File: src/rtl/enigma_char_sequencer.sv
// Sequences received ASCII bytes through an Enigma cipher core and queues results for a UART.
// Letter: rotate 1 cycle after accept, capture at 2+SETTLE_CYCLES; passthrough bytes queue in the same cycle.
// Backpressure: 1-entry pending register, FIFO stalls on tx_busy, lost bytes set overrun. Option: SEQ_GROUP5_EN.
module enigma_char_sequencer #(
    parameter int FIFO_DEPTH    = 8,
    parameter int SETTLE_CYCLES = 2
) (
    input  logic       i_clock,
    input  logic       reset,
    input  logic [7:0] rx_data,
    input  logic       rx_valid,
    output logic [7:0] sm_data,
    output logic       sm_rotate,
    input  logic [7:0] sm_result,
    input  logic       sm_valid,
    output logic [7:0] tx_data,
    output logic       tx_start,
    input  logic       tx_busy,
    output logic       busy,
    output logic       overrun
);
    localparam int AW = $clog2(FIFO_DEPTH);

    typedef enum logic [2:0] {
        IDLE,
        ROTATE,
        SETTLE,
        CAPTURE
`ifdef SEQ_GROUP5_EN
        , GROUP
`endif
    } state_t;

    state_t      state, state_nxt;
    logic [3:0]  cnt, cnt_nxt;
    logic        pend_vld, pend_vld_nxt;
    logic [7:0]  pend_dat, pend_dat_nxt;
    logic        load_sm;
    logic        push;
    logic [7:0]  push_dat;
    logic        ovr_set;
    logic        pop;
    logic        can_push;
    logic        full, empty;
    logic        cand_vld;
    logic [7:0]  cand_dat;
    logic [AW:0] wr_ptr, rd_ptr;
    logic [7:0]  mem [FIFO_DEPTH];
`ifdef SEQ_GROUP5_EN
    logic [2:0]  grp_cnt, grp_cnt_nxt;
`endif

    function automatic logic is_letter(input logic [7:0] b);
        return ((b >= 8'h41) && (b <= 8'h5A)) || ((b >= 8'h61) && (b <= 8'h7A));
    endfunction

    function automatic logic is_pass(input logic [7:0] b);
        return (b == 8'h20) || (b == 8'h0D) || (b == 8'h0A);
    endfunction

    assign full     = (wr_ptr[AW] != rd_ptr[AW]) && (wr_ptr[AW-1:0] == rd_ptr[AW-1:0]);
    assign empty    = (wr_ptr == rd_ptr);
    assign pop      = !empty && !tx_busy && !tx_start;
    // A pop in the same cycle frees a slot, so a full FIFO can still accept.
    assign can_push = !full || pop;
    assign cand_vld = pend_vld || rx_valid;
    assign cand_dat = pend_vld ? pend_dat : rx_data;
    assign busy     = (state != IDLE);

    always_comb begin
        state_nxt    = state;
        cnt_nxt      = cnt;
        pend_vld_nxt = pend_vld;
        pend_dat_nxt = pend_dat;
        load_sm      = 1'b0;
        push         = 1'b0;
        push_dat     = 8'h00;
        ovr_set      = 1'b0;
`ifdef SEQ_GROUP5_EN
        grp_cnt_nxt  = grp_cnt;
`endif
        if (state == IDLE) begin
            // Pending byte wins; a same-cycle arrival refills the slot it vacates.
            if (pend_vld) begin
                pend_vld_nxt = rx_valid;
                pend_dat_nxt = rx_valid ? rx_data : pend_dat;
            end
        end else if (rx_valid) begin
            if (pend_vld) begin
                ovr_set = 1'b1;
            end else begin
                pend_vld_nxt = 1'b1;
                pend_dat_nxt = rx_data;
            end
        end

        case (state)
            IDLE: begin
                if (cand_vld) begin
                    if (is_letter(cand_dat)) begin
                        load_sm   = 1'b1;
                        state_nxt = ROTATE;
                    end else if (is_pass(cand_dat)) begin
                        push     = can_push;
                        push_dat = cand_dat;
                        ovr_set  = ovr_set || !can_push;
                    end
                end
            end
            ROTATE: begin
                cnt_nxt   = 4'd0;
                state_nxt = SETTLE;
            end
            SETTLE: begin
                if (cnt == 4'(SETTLE_CYCLES - 1)) begin
                    state_nxt = CAPTURE;
                end else begin
                    cnt_nxt = cnt + 4'd1;
                end
            end
            CAPTURE: begin
                state_nxt = IDLE;
                if (sm_valid) begin
                    if (can_push) begin
                        push     = 1'b1;
                        push_dat = sm_result;
`ifdef SEQ_GROUP5_EN
                        if (grp_cnt == 3'd4) begin
                            grp_cnt_nxt = 3'd0;
                            state_nxt   = GROUP;
                        end else begin
                            grp_cnt_nxt = grp_cnt + 3'd1;
                        end
`endif
                    end else begin
                        ovr_set = 1'b1;
                    end
                end
            end
`ifdef SEQ_GROUP5_EN
            GROUP: begin
                if (can_push) begin
                    push      = 1'b1;
                    push_dat  = 8'h20;
                    state_nxt = IDLE;
                end
            end
`endif
            default: state_nxt = IDLE;
        endcase
    end

    always_ff @(posedge i_clock or negedge reset) begin
        if (!reset) begin
            state     <= IDLE;
            cnt       <= 4'd0;
            pend_vld  <= 1'b0;
            pend_dat  <= 8'h00;
            sm_data   <= 8'h00;
            sm_rotate <= 1'b0;
            overrun   <= 1'b0;
            wr_ptr    <= '0;
            rd_ptr    <= '0;
            tx_data   <= 8'h00;
            tx_start  <= 1'b0;
`ifdef SEQ_GROUP5_EN
            grp_cnt   <= 3'd0;
`endif
        end else begin
            state     <= state_nxt;
            cnt       <= cnt_nxt;
            pend_vld  <= pend_vld_nxt;
            pend_dat  <= pend_dat_nxt;
            sm_rotate <= (state_nxt == ROTATE);
            overrun   <= overrun || ovr_set;
            tx_start  <= pop;
            if (load_sm) sm_data <= cand_dat;
            if (push) wr_ptr <= wr_ptr + 1'b1;
            if (pop) begin
                rd_ptr  <= rd_ptr + 1'b1;
                tx_data <= mem[rd_ptr[AW-1:0]];
            end
`ifdef SEQ_GROUP5_EN
            grp_cnt   <= grp_cnt_nxt;
`endif
        end
    end

    always_ff @(posedge i_clock) begin
        if (push) mem[wr_ptr[AW-1:0]] <= push_dat;
    end
endmodule

File: config.mk
export PLATFORM = ihp-sg13g2
export DESIGN_NAME = enigma_char_sequencer
export DESIGN_NICKNAME = d
export VERILOG_FILES = /design/src/rtl/enigma_char_sequencer.sv
export SDC_FILE = /design/constraint.sdc
export NUM_CORES = 1
export LEC_CHECK = 0
export BUFFER_PORTS_ARGS = -buffer_cell sg13g2_buf_2
export CAP_MARGIN = 20
export CORE_MARGIN = 20
export CORE_UTILIZATION = 30
export CTS_CLUSTER_SIZE = 5
export DETAILED_ROUTE_END_ITERATION = 8
export GPL_TIMING_DRIVEN = 0
export MAX_ROUTING_LAYER = Metal4
export PLACE_DENSITY = 0.52
export SLEW_MARGIN = 20
export SYNTH_ARGS = -nofsm -noshare
export SYNTH_HDL_FRONTEND = slang
export SYNTH_SLANG_ARGS = --single-unit
export TNS_END_PERCENT = 10
File: constraint.sdc
create_clock -name i_clock -period 2.1 [get_ports i_clock]
set_clock_uncertainty 0.2 [all_clocks]
set_input_delay 0.21 -clock i_clock [delete_from_list [all_inputs] [get_ports i_clock]]
set_output_delay 0.21 -clock i_clock [all_outputs]
set_load 0.05 [all_outputs]
Word level (Yosys, flattened, before mapping)
Memories as Yosys holds them, arrays and structs flattened. A register that Yosys moved wholly into a read port is not among the register bits.
Index checks and enable logic that the tools add are counted.
{"block": "totals", "ff_bits": 35, "ram_bits": 64, "input_bits": 21, "output_inout_bits": 20, "mem_count": 1}
{"block": "op_classes", "n_addsub": 3, "n_lt_le_gt_ge": 4, "eq_ne": 14, "n_mux": 40, "n_reduce_logical": 24}
{"name": "mem", "words": 8, "width": 8, "read_ports": 1, "rd_ports_with_merged_regs": 1, "write_ports": 1, "line_no": "48", "text": "logic [7:0] mem [FIFO_DEPTH];"}
{"operator": "8-bit 2-to-1 mux", "n": 10}
{"operator": "1-bit 2-to-1 mux", "n": 21}
{"operator": "8-bit by 4-bit == test with 1-bit output, second input constant", "n": 2}
{"operator": "8-bit by 7-bit greater-or-equal comparator with 1-bit output, second input constant", "n": 2}
{"operator": "8-bit by 7-bit less-or-equal comparator with 1-bit output, second input constant", "n": 2}
{"operator": "8-bit one-hot mux with 2 select lines", "n": 1}
{"operator": "4-bit by 1-bit adder with 4-bit output, second input constant", "n": 3}
{"operator": "3-bit 2-to-1 mux", "n": 3}
{"operator": "3-bit one-hot mux with 3 select lines", "n": 1}
{"operator": "8-bit by 6-bit == test with 1-bit output, second input constant", "n": 1}
{"operator": "4-bit one-hot mux with 2 select lines", "n": 1}
{"operator": "1-bit logical OR", "n": 7}
{"operator": "3-bit by 1-bit == test with 1-bit output, second input constant", "n": 2}
{"operator": "3-bit by 2-bit == test with 1-bit output, second input constant", "n": 2}
{"operator": "1-bit zero test", "n": 6}
{"operator": "2-bit != test, second input constant", "n": 3}
{"operator": "1-bit logical AND", "n": 5}
{"operator": "4-bit by 1-bit == test with 1-bit output, second input constant", "n": 1}
{"operator": "4-bit == test", "n": 1}
{"operator": "4-bit 2-to-1 mux", "n": 1}
{"operator": "1-bit one-hot mux with 2 select lines", "n": 2}
{"operator": "2-bit nonzero test", "n": 2}
{"operator": "3-bit == test", "n": 1}
{"operator": "3-bit zero test", "n": 1}
{"operator": "other kinds (4)", "n": 4}

Logic depth before layout (Yosys ltp)
Gate-level depths: netlist of the first run.
{"block": "logic_depth", "ltp_word": 12, "mapped_depth": 10, "ltp_nobuf": 6}

Worst setup path after synthesis of the first run
No wires, ideal clock.
{"block": "synth_path", "kind": "register -> register", "from": "reg pend_vld", "to": "mem mem[0][0]", "arrival_ps": 1292, "required_time_ps": 1777, "slack_ps": 485, "path_stages_with_launch": 10, "path_buffers": 3, "path_cell_list": "dfrbpq_1 buf_16 mux2_2 nand2b_2 nor3_2 a22oi_1 buf_8 a21oi_2 buf_8 mux2_2"}
{"block": "synth_via", "elab_chain_cells": 10, "elab_cells_between_ends": 24, "cone_classes": "4 x order compare; 3 x eq/ne; 11 x mux; 6 x reduce/logical"}
{"element": "start, declared", "line_no": "36", "text": "logic pend_vld, pend_vld_nxt;"}
{"element": "start signal, assigned", "line_no": "172", "text": "pend_vld <= pend_vld_nxt;"}
{"element": "parallel branches: the longest is 10 deep, another holds 8-bit by 7-bit greater-or-equal comparator with 1-bit output"}
{"element": "end, declared", "line_no": "48"}
Several ways; the timed one is not identified.

Worst setup path after layout of the first run
{"block": "layout_path", "from": "reg pend_vld", "to": "mem mem[5][2]"}
Same word-level chain as after synthesis.

==> results of run 1 <==
-- cells in the final DEF, fill, tap and decap left out, drive strengths merged --
cell / netlist / layout
nand2b: 7 / 7
nor2b: 6 / 6
dfrbpq: 106 / 106
dlygate4sd3: 0 / 9
nor4: 4 / 4
mux4: 16 / 16
xnor2: 5 / 5
tiehi: 1 / 64
a221oi: 1 / 1
nor3: 8 / 8
nand4: 4 / 4
nand3: 11 / 11
nor2: 12 / 12
a22oi: 8 / 8
or2: 3 / 3
inv: 6 / 12
nand2: 19 / 19
o21ai: 7 / 7
xor2: 9 / 9
buf: 34 / 116
and2: 12 / 12
a21o: 4 / 4
nand3b: 1 / 1
mux2: 97 / 97
a21oi: 19 / 19
-- per-layer routing --
layer	vias up	part of all wire (%)	routed length [um]	global-route usage [%]
Metal5	-	0	0	-
Metal4	0	0.37	66	0
Metal3	11	47	8390	8.53
Metal2	1541	53	9460	12.2
Metal1	1783	-	-	-
-- metrics by stage --
| stage | utilization [%] | hold slack (ns) | TNS, ns | total power, uW | setup slack, ns |
|---|---|---|---|---|---|
| 2_1_floorplan | - | 0.0638 | 0 | 5250 | 0.485 |
| 3_3_place_gp | 33.6 | 0.0640 | 0 | 5690 | 0.279 |
| 3_5_place_dp | 34.0 | 0.0638 | -19.44 | 5770 | -0.378 |
| 4_1_cts | 37.2 | 0.0449 | 0 | 7560 | 0.0355 |
| 5_1_grt | 37.3 | 0.0608 | -0.00472 | 7800 | -0.00292 |
| 6_report | 37.3 | 0.0690 | 0 | 7510 | 0.0901 |
-- path summary, 6_finish.rpt --
check | from | to | depth (start not counted)
max in group asynchronous | reset | cnt[3] | 4
max reg2reg | pend_vld | mem[5][2] | 12
min in group asynchronous | reset | state[1] | 2
max | pend_vld | mem[5][2] | 12
min reg2reg | sm_data[7] | sm_data[7] | 1
min | sm_result[6] | mem[4][6] | 4
-- timing repair --
action                     in CTS  in global routing
setup endpoints to repair      74                 56
gates resized for setup         7                  4
hold buffers                    9                  0
cloned                          0                  0
setup buffers                   3                  1
pin swaps                       2                  2
hold endpoints to repair        9                  0
-- worst max-delay path: stages, from the launching register on --
cell,delay (ns)
dfrbpq_2,0.21
buf_16,0.08
buf_4,0.12
buf_8,0.09
buf_4,0.11
a21oi_1,0.09
nor3_2,0.16
a22oi_1,0.15
buf_8,0.12
buf_2,0.13
a21oi_1,0.13
buf_8,0.14
mux2_1,0.16
-- power breakdown --
part | internal, uW | switching (uW) | total (uW)
clock network | 1150 | 600 | 1750
registers | 3380 | 165 | 3540
logic | 1170 | 1050 | 2220
-- sequential cells by signal (all words and copies together), names as in the netlist --
name,cells
sm_data,8
state,2
mem,64
pend_vld,1
sm_rotate,1
cnt,4
tx_data,8
pend_dat,8
rd_ptr,4
tx_start,1
overrun,1
wr_ptr,4
-- final cells by class --
type	count	area share, %
clock buffer	17	6.47
buffer	34	4.69
sequential	106	44.9
tie	64	4.01
timing repair buffer	74	6.39
multi-input combinational	253	33.0
inverter	6	0.298
clock inverter	6	0.282
-- cell families (layout without fill, tap and decap cells) --
| logic type | count (synthesis) | in the layout | synth area share [%] |
|---|---|---|---|
| buf+inv | 40 | 137 | 6.01 |
| compound gates | 39 | 39 | 4.38 |
| simple gates | 87 | 87 | 8.26 |
| xor+xnor | 14 | 14 | 2.12 |
| flops | 106 | 106 | 54.1 |
| mux | 113 | 113 | 25.0 |
| other cells | 1 | 64 | 0.0756 |
==> metrics, run 1 <==
Layout fillers=1891; clock sink count=~110; Buffers on Ports=40; setup violators final=0; dpl hpwl=~13000 um; row cnt=46; GP Congestion=roughly 0.61; Final #Nets=~580; critical path arrival=1.98 ns; Post-DP Area=approximately 11000 um^2; ant diodes=0; FF+latch area=slightly above 5000 um^2; Die Y=219 um; minimum clock period=2.01 ns; Setup crit start kind=flop; CP Max Fanout=8; via count of the first global-routing pass=between 3000 and 4000; Via Count=around 3300; fraction of layout cells with a size suffix above 1=22.3%; # Taps=0; die width=approximately 220 um; first-pass GRT wire length=between 20000 and 30000 um; area delta synth->final=20.6%; Max-slew headroom=between 80% and 90%; Gate Count Post-Synth=400; Static Leak=~1.3 uW; GRT overflow=0; pins over their fanout limit=1; Post-synth top cells=dfrbpq_1, mux2_1, mux2_2; Crit path required time=between 2 and 2.5 ns; Final Hold Vio Count=0; Root Buffer Master=buf_8; starting DRC count in detailed routing=about 130; area of the core=approximately 31000 um^2; yosys warns=1; Inst Count DP=approximately 520; Power Dens Cells=between 600 and 700 nW/um^2; finished layout cell area=about 12000 um^2; area of the multi-input gates=3820 um^2; status=finished with violations; Initial Util=between 30% and 40%; vias per cell=slightly below 6; CTS tree=done; CP Capture Type=flop; CTS max path bufs=2; top cells by area, synth=dfrbpq_1, mux2_1, mux4_1; post-synthesis sequential element count=~110; Max Freq=between 400 and 500 MHz; top-level I/O count=~40; total CTS buffers=17; Avg Inst Size Synth=between 20 and 25 um^2; final cell count without fillers=560; largest net degree at the start of global routing=17; mapped cell area=approximately 9600 um^2; drt drc=0; final WL=roughly 18000 um; all-layer global routing usage=between 7 and 8%; Unique masters post-synth=35; initial antenna violation count=0; Pins Over Slew Limit=0; most common cell in the netlist=dfrbpq_1; ys flop type=dfrbpq_1; Yosys top cell area share=54.1%; max-cap violations=0; Slew @ Worst Pin=~0.47 ns; Final ANT Viol Nets=0; TritonRoute pass-1 iters=4; reg2reg setup slack=0.09 ns; violated checks=fanout limit; Routed WL per cell=around 32 um; clock latency on the worst-skew pair=0.30 ns; crit path kind=flop to flop; crit share post-route=95.7%; CTS H-tree depth=4; Clock transition at path regs=0.03 ns; HP Class=input port to flop; area leader, netlist=dfrbpq_1; Worst VDD drop=4.41 mV; die area=47900 um^2; sequential share of the synthesized area=a little over half
Note: power is estimated with default switching activity, not from simulation.
==> run 2, diff against run 1 <==
- MAX_ROUTING_LAYER: Metal4 -> not set
==> run 2 against run 1 <==
The flow still finishes with violations (fanout limit); final cell count did not move; die area did not move; critical path depth did not move; worst hold slack got worse by 0.0031 ns; utilization did not move.
==> metrics, run 2 (synthesis gave the netlist of run 1 again) <==
status=finished with violations; violated checks=fanout limit; Max-slew headroom=81.2%; fraction of layout cells with a size suffix above 1=22.3%; Power Dens Cells=between 600 and 700 nW/um^2; via count of the first global-routing pass=approximately 3700; # Taps=0; dpl hpwl=12900 um; Final Hold Vio Count=0; initial antenna violation count=0; Final #Nets=between 500 and 600; Post-DP Area=between 10000 and 15000 um^2; commonest cells after routing, fill and taps aside=dfrbpq_1, mux2_1, tiehi, buf_2, buf_1; Worst Setup SP=pend_vld; TritonRoute pass-1 iters=4; final WL=around 18000 um; all-layer global routing usage=approximately 5.1%; vias per cell=around 6.0; Hold Crit Start=sm_result[6]; area of the core=31000 um^2; die width=219 um; final hold slack=roughly 0.066 ns; Static Leak=~1.3 uW; area delta synth->final=20.6%; Worst VDD drop=~4.4 mV; Die Y=roughly 220 um; CTS tree=done; crit path kind=flop to flop; Max Freq=about 500 MHz; max-cap violations=0; Pins Over Slew Limit=0; Largest register FFs=64; first-pass GRT wire length=26800 um; Root Buffer Master=buf_8; clock latency on the worst-skew pair=about 0.30 ns; Routed WL per cell=between 30 and 40 um; Layout fillers=1891; top-level I/O count=slightly above 40; PnR worst setup slack=roughly 0.11 ns; setup violators final=0; Slew @ Worst Pin=around 0.47 ns; drt drc=0; critical path arrival=~2.0 ns; Initial Util=slightly above 30%; Clock transition at path regs=about 0.030 ns; die area=around 48000 um^2; row cnt=between 40 and 50; setup TNS=0 ns; leading cell type in the layout, fill and taps excluded=dfrbpq_1; pins over their fanout limit=1; HP Class=input port to flop; GRT overflow=0; ant diodes=0; total CTS buffers=17; RR Startpoint=pend_vld; CTS max path bufs=2; CTS H-tree depth=4; final cell count without fillers=560; reg2reg setup slack=approximately 0.11 ns; Via Count=3357; starting DRC count in detailed routing=approximately 110; pre-CTS setup slack=-0.378 ns; CP Capture Type=flop; clock sink count=around 110; minimum clock period=between 1.5 and 2 ns; Setup crit start kind=flop; finished layout cell area=approximately 12000 um^2; Final ANT Viol Nets=0; Crit path required time=between 2 and 2.5 ns; Buffers on Ports=40; Inst Count DP=524; crit share post-route=94.8%; CP Max Fanout=8; GP Congestion=between 0.4 and 0.5; largest net degree at the start of global routing=17
[run 2: cell counts in the layout (fill, tap and decap cells not counted)]
No cell type changed its count.
[run 2: area by class of cell]
class / instances / area (um^2) / share of cell area (%)
Buffer: 34 / 543 / 4.69
Clock buffer: 17 / 749 / 6.47
Clock inverter: 6 / 32.7 / 0.282
Inverter: 6 / 34.5 / 0.298
Multi-Input combinational cell: 253 / 3820 / 33.0
Sequential cell: 106 / 5190 / 44.9
Tie cell: 64 / 464 / 4.01
Timing Repair Buffer: 74 / 740 / 6.39
[run 2: through the flow]
stage / utilization [%] / power [uW]
3_3_place_gp: 33.6 / 5690
6_report: 37.3 / 7510
3_5_place_dp: 34.0 / 5770
5_1_grt: 37.3 / 7800
4_1_cts: 37.2 / 7560
2_1_floorplan: - / 5250
[run 2: repair_timing]
action,in CTS,in global routing
hold buffers,9,0
endpoints found under the setup margin,74,56
hold endpoints to repair,9,0
resized for setup,7,4
setup buffers,3,1
pin swaps,2,2
[run 2: final timing paths]
check                              to  cells after the start
max in group asynchronous      cnt[3]                      4
min in group asynchronous    state[1]                      2
hold reg to reg            sm_data[7]                      1
hold / removal              mem[3][6]                      4
setup / recovery            mem[5][2]                     12
setup reg to reg            mem[5][2]                     12
[run 2: power breakdown]
group	internal (uW)	switching, uW	total [uW]
Sequential	3380	164	3540
Clock	1150	599	1750
Combinational	1170	1050	2220
[run 2: worst max-delay path: stages, from the launching register on]
cell and delay [ns]:
dfrbpq_2 0.21, buf_16 0.08, buf_4 0.11, buf_8 0.09, buf_4 0.11, a21oi_1 0.09, nor3_2 0.16, a22oi_1 0.15
buf_8 0.11, buf_2 0.13, a21oi_1 0.13, buf_8 0.13, mux2_1 0.17
[run 2: layer usage]
layer   GRT usage, %  wire (um)  up-vias
Metal5             0          0        -
Metal4             0        102        0
Metal3          8.57       8400       20
Metal2          12.2       9390     1555
Metal1             -          -     1782
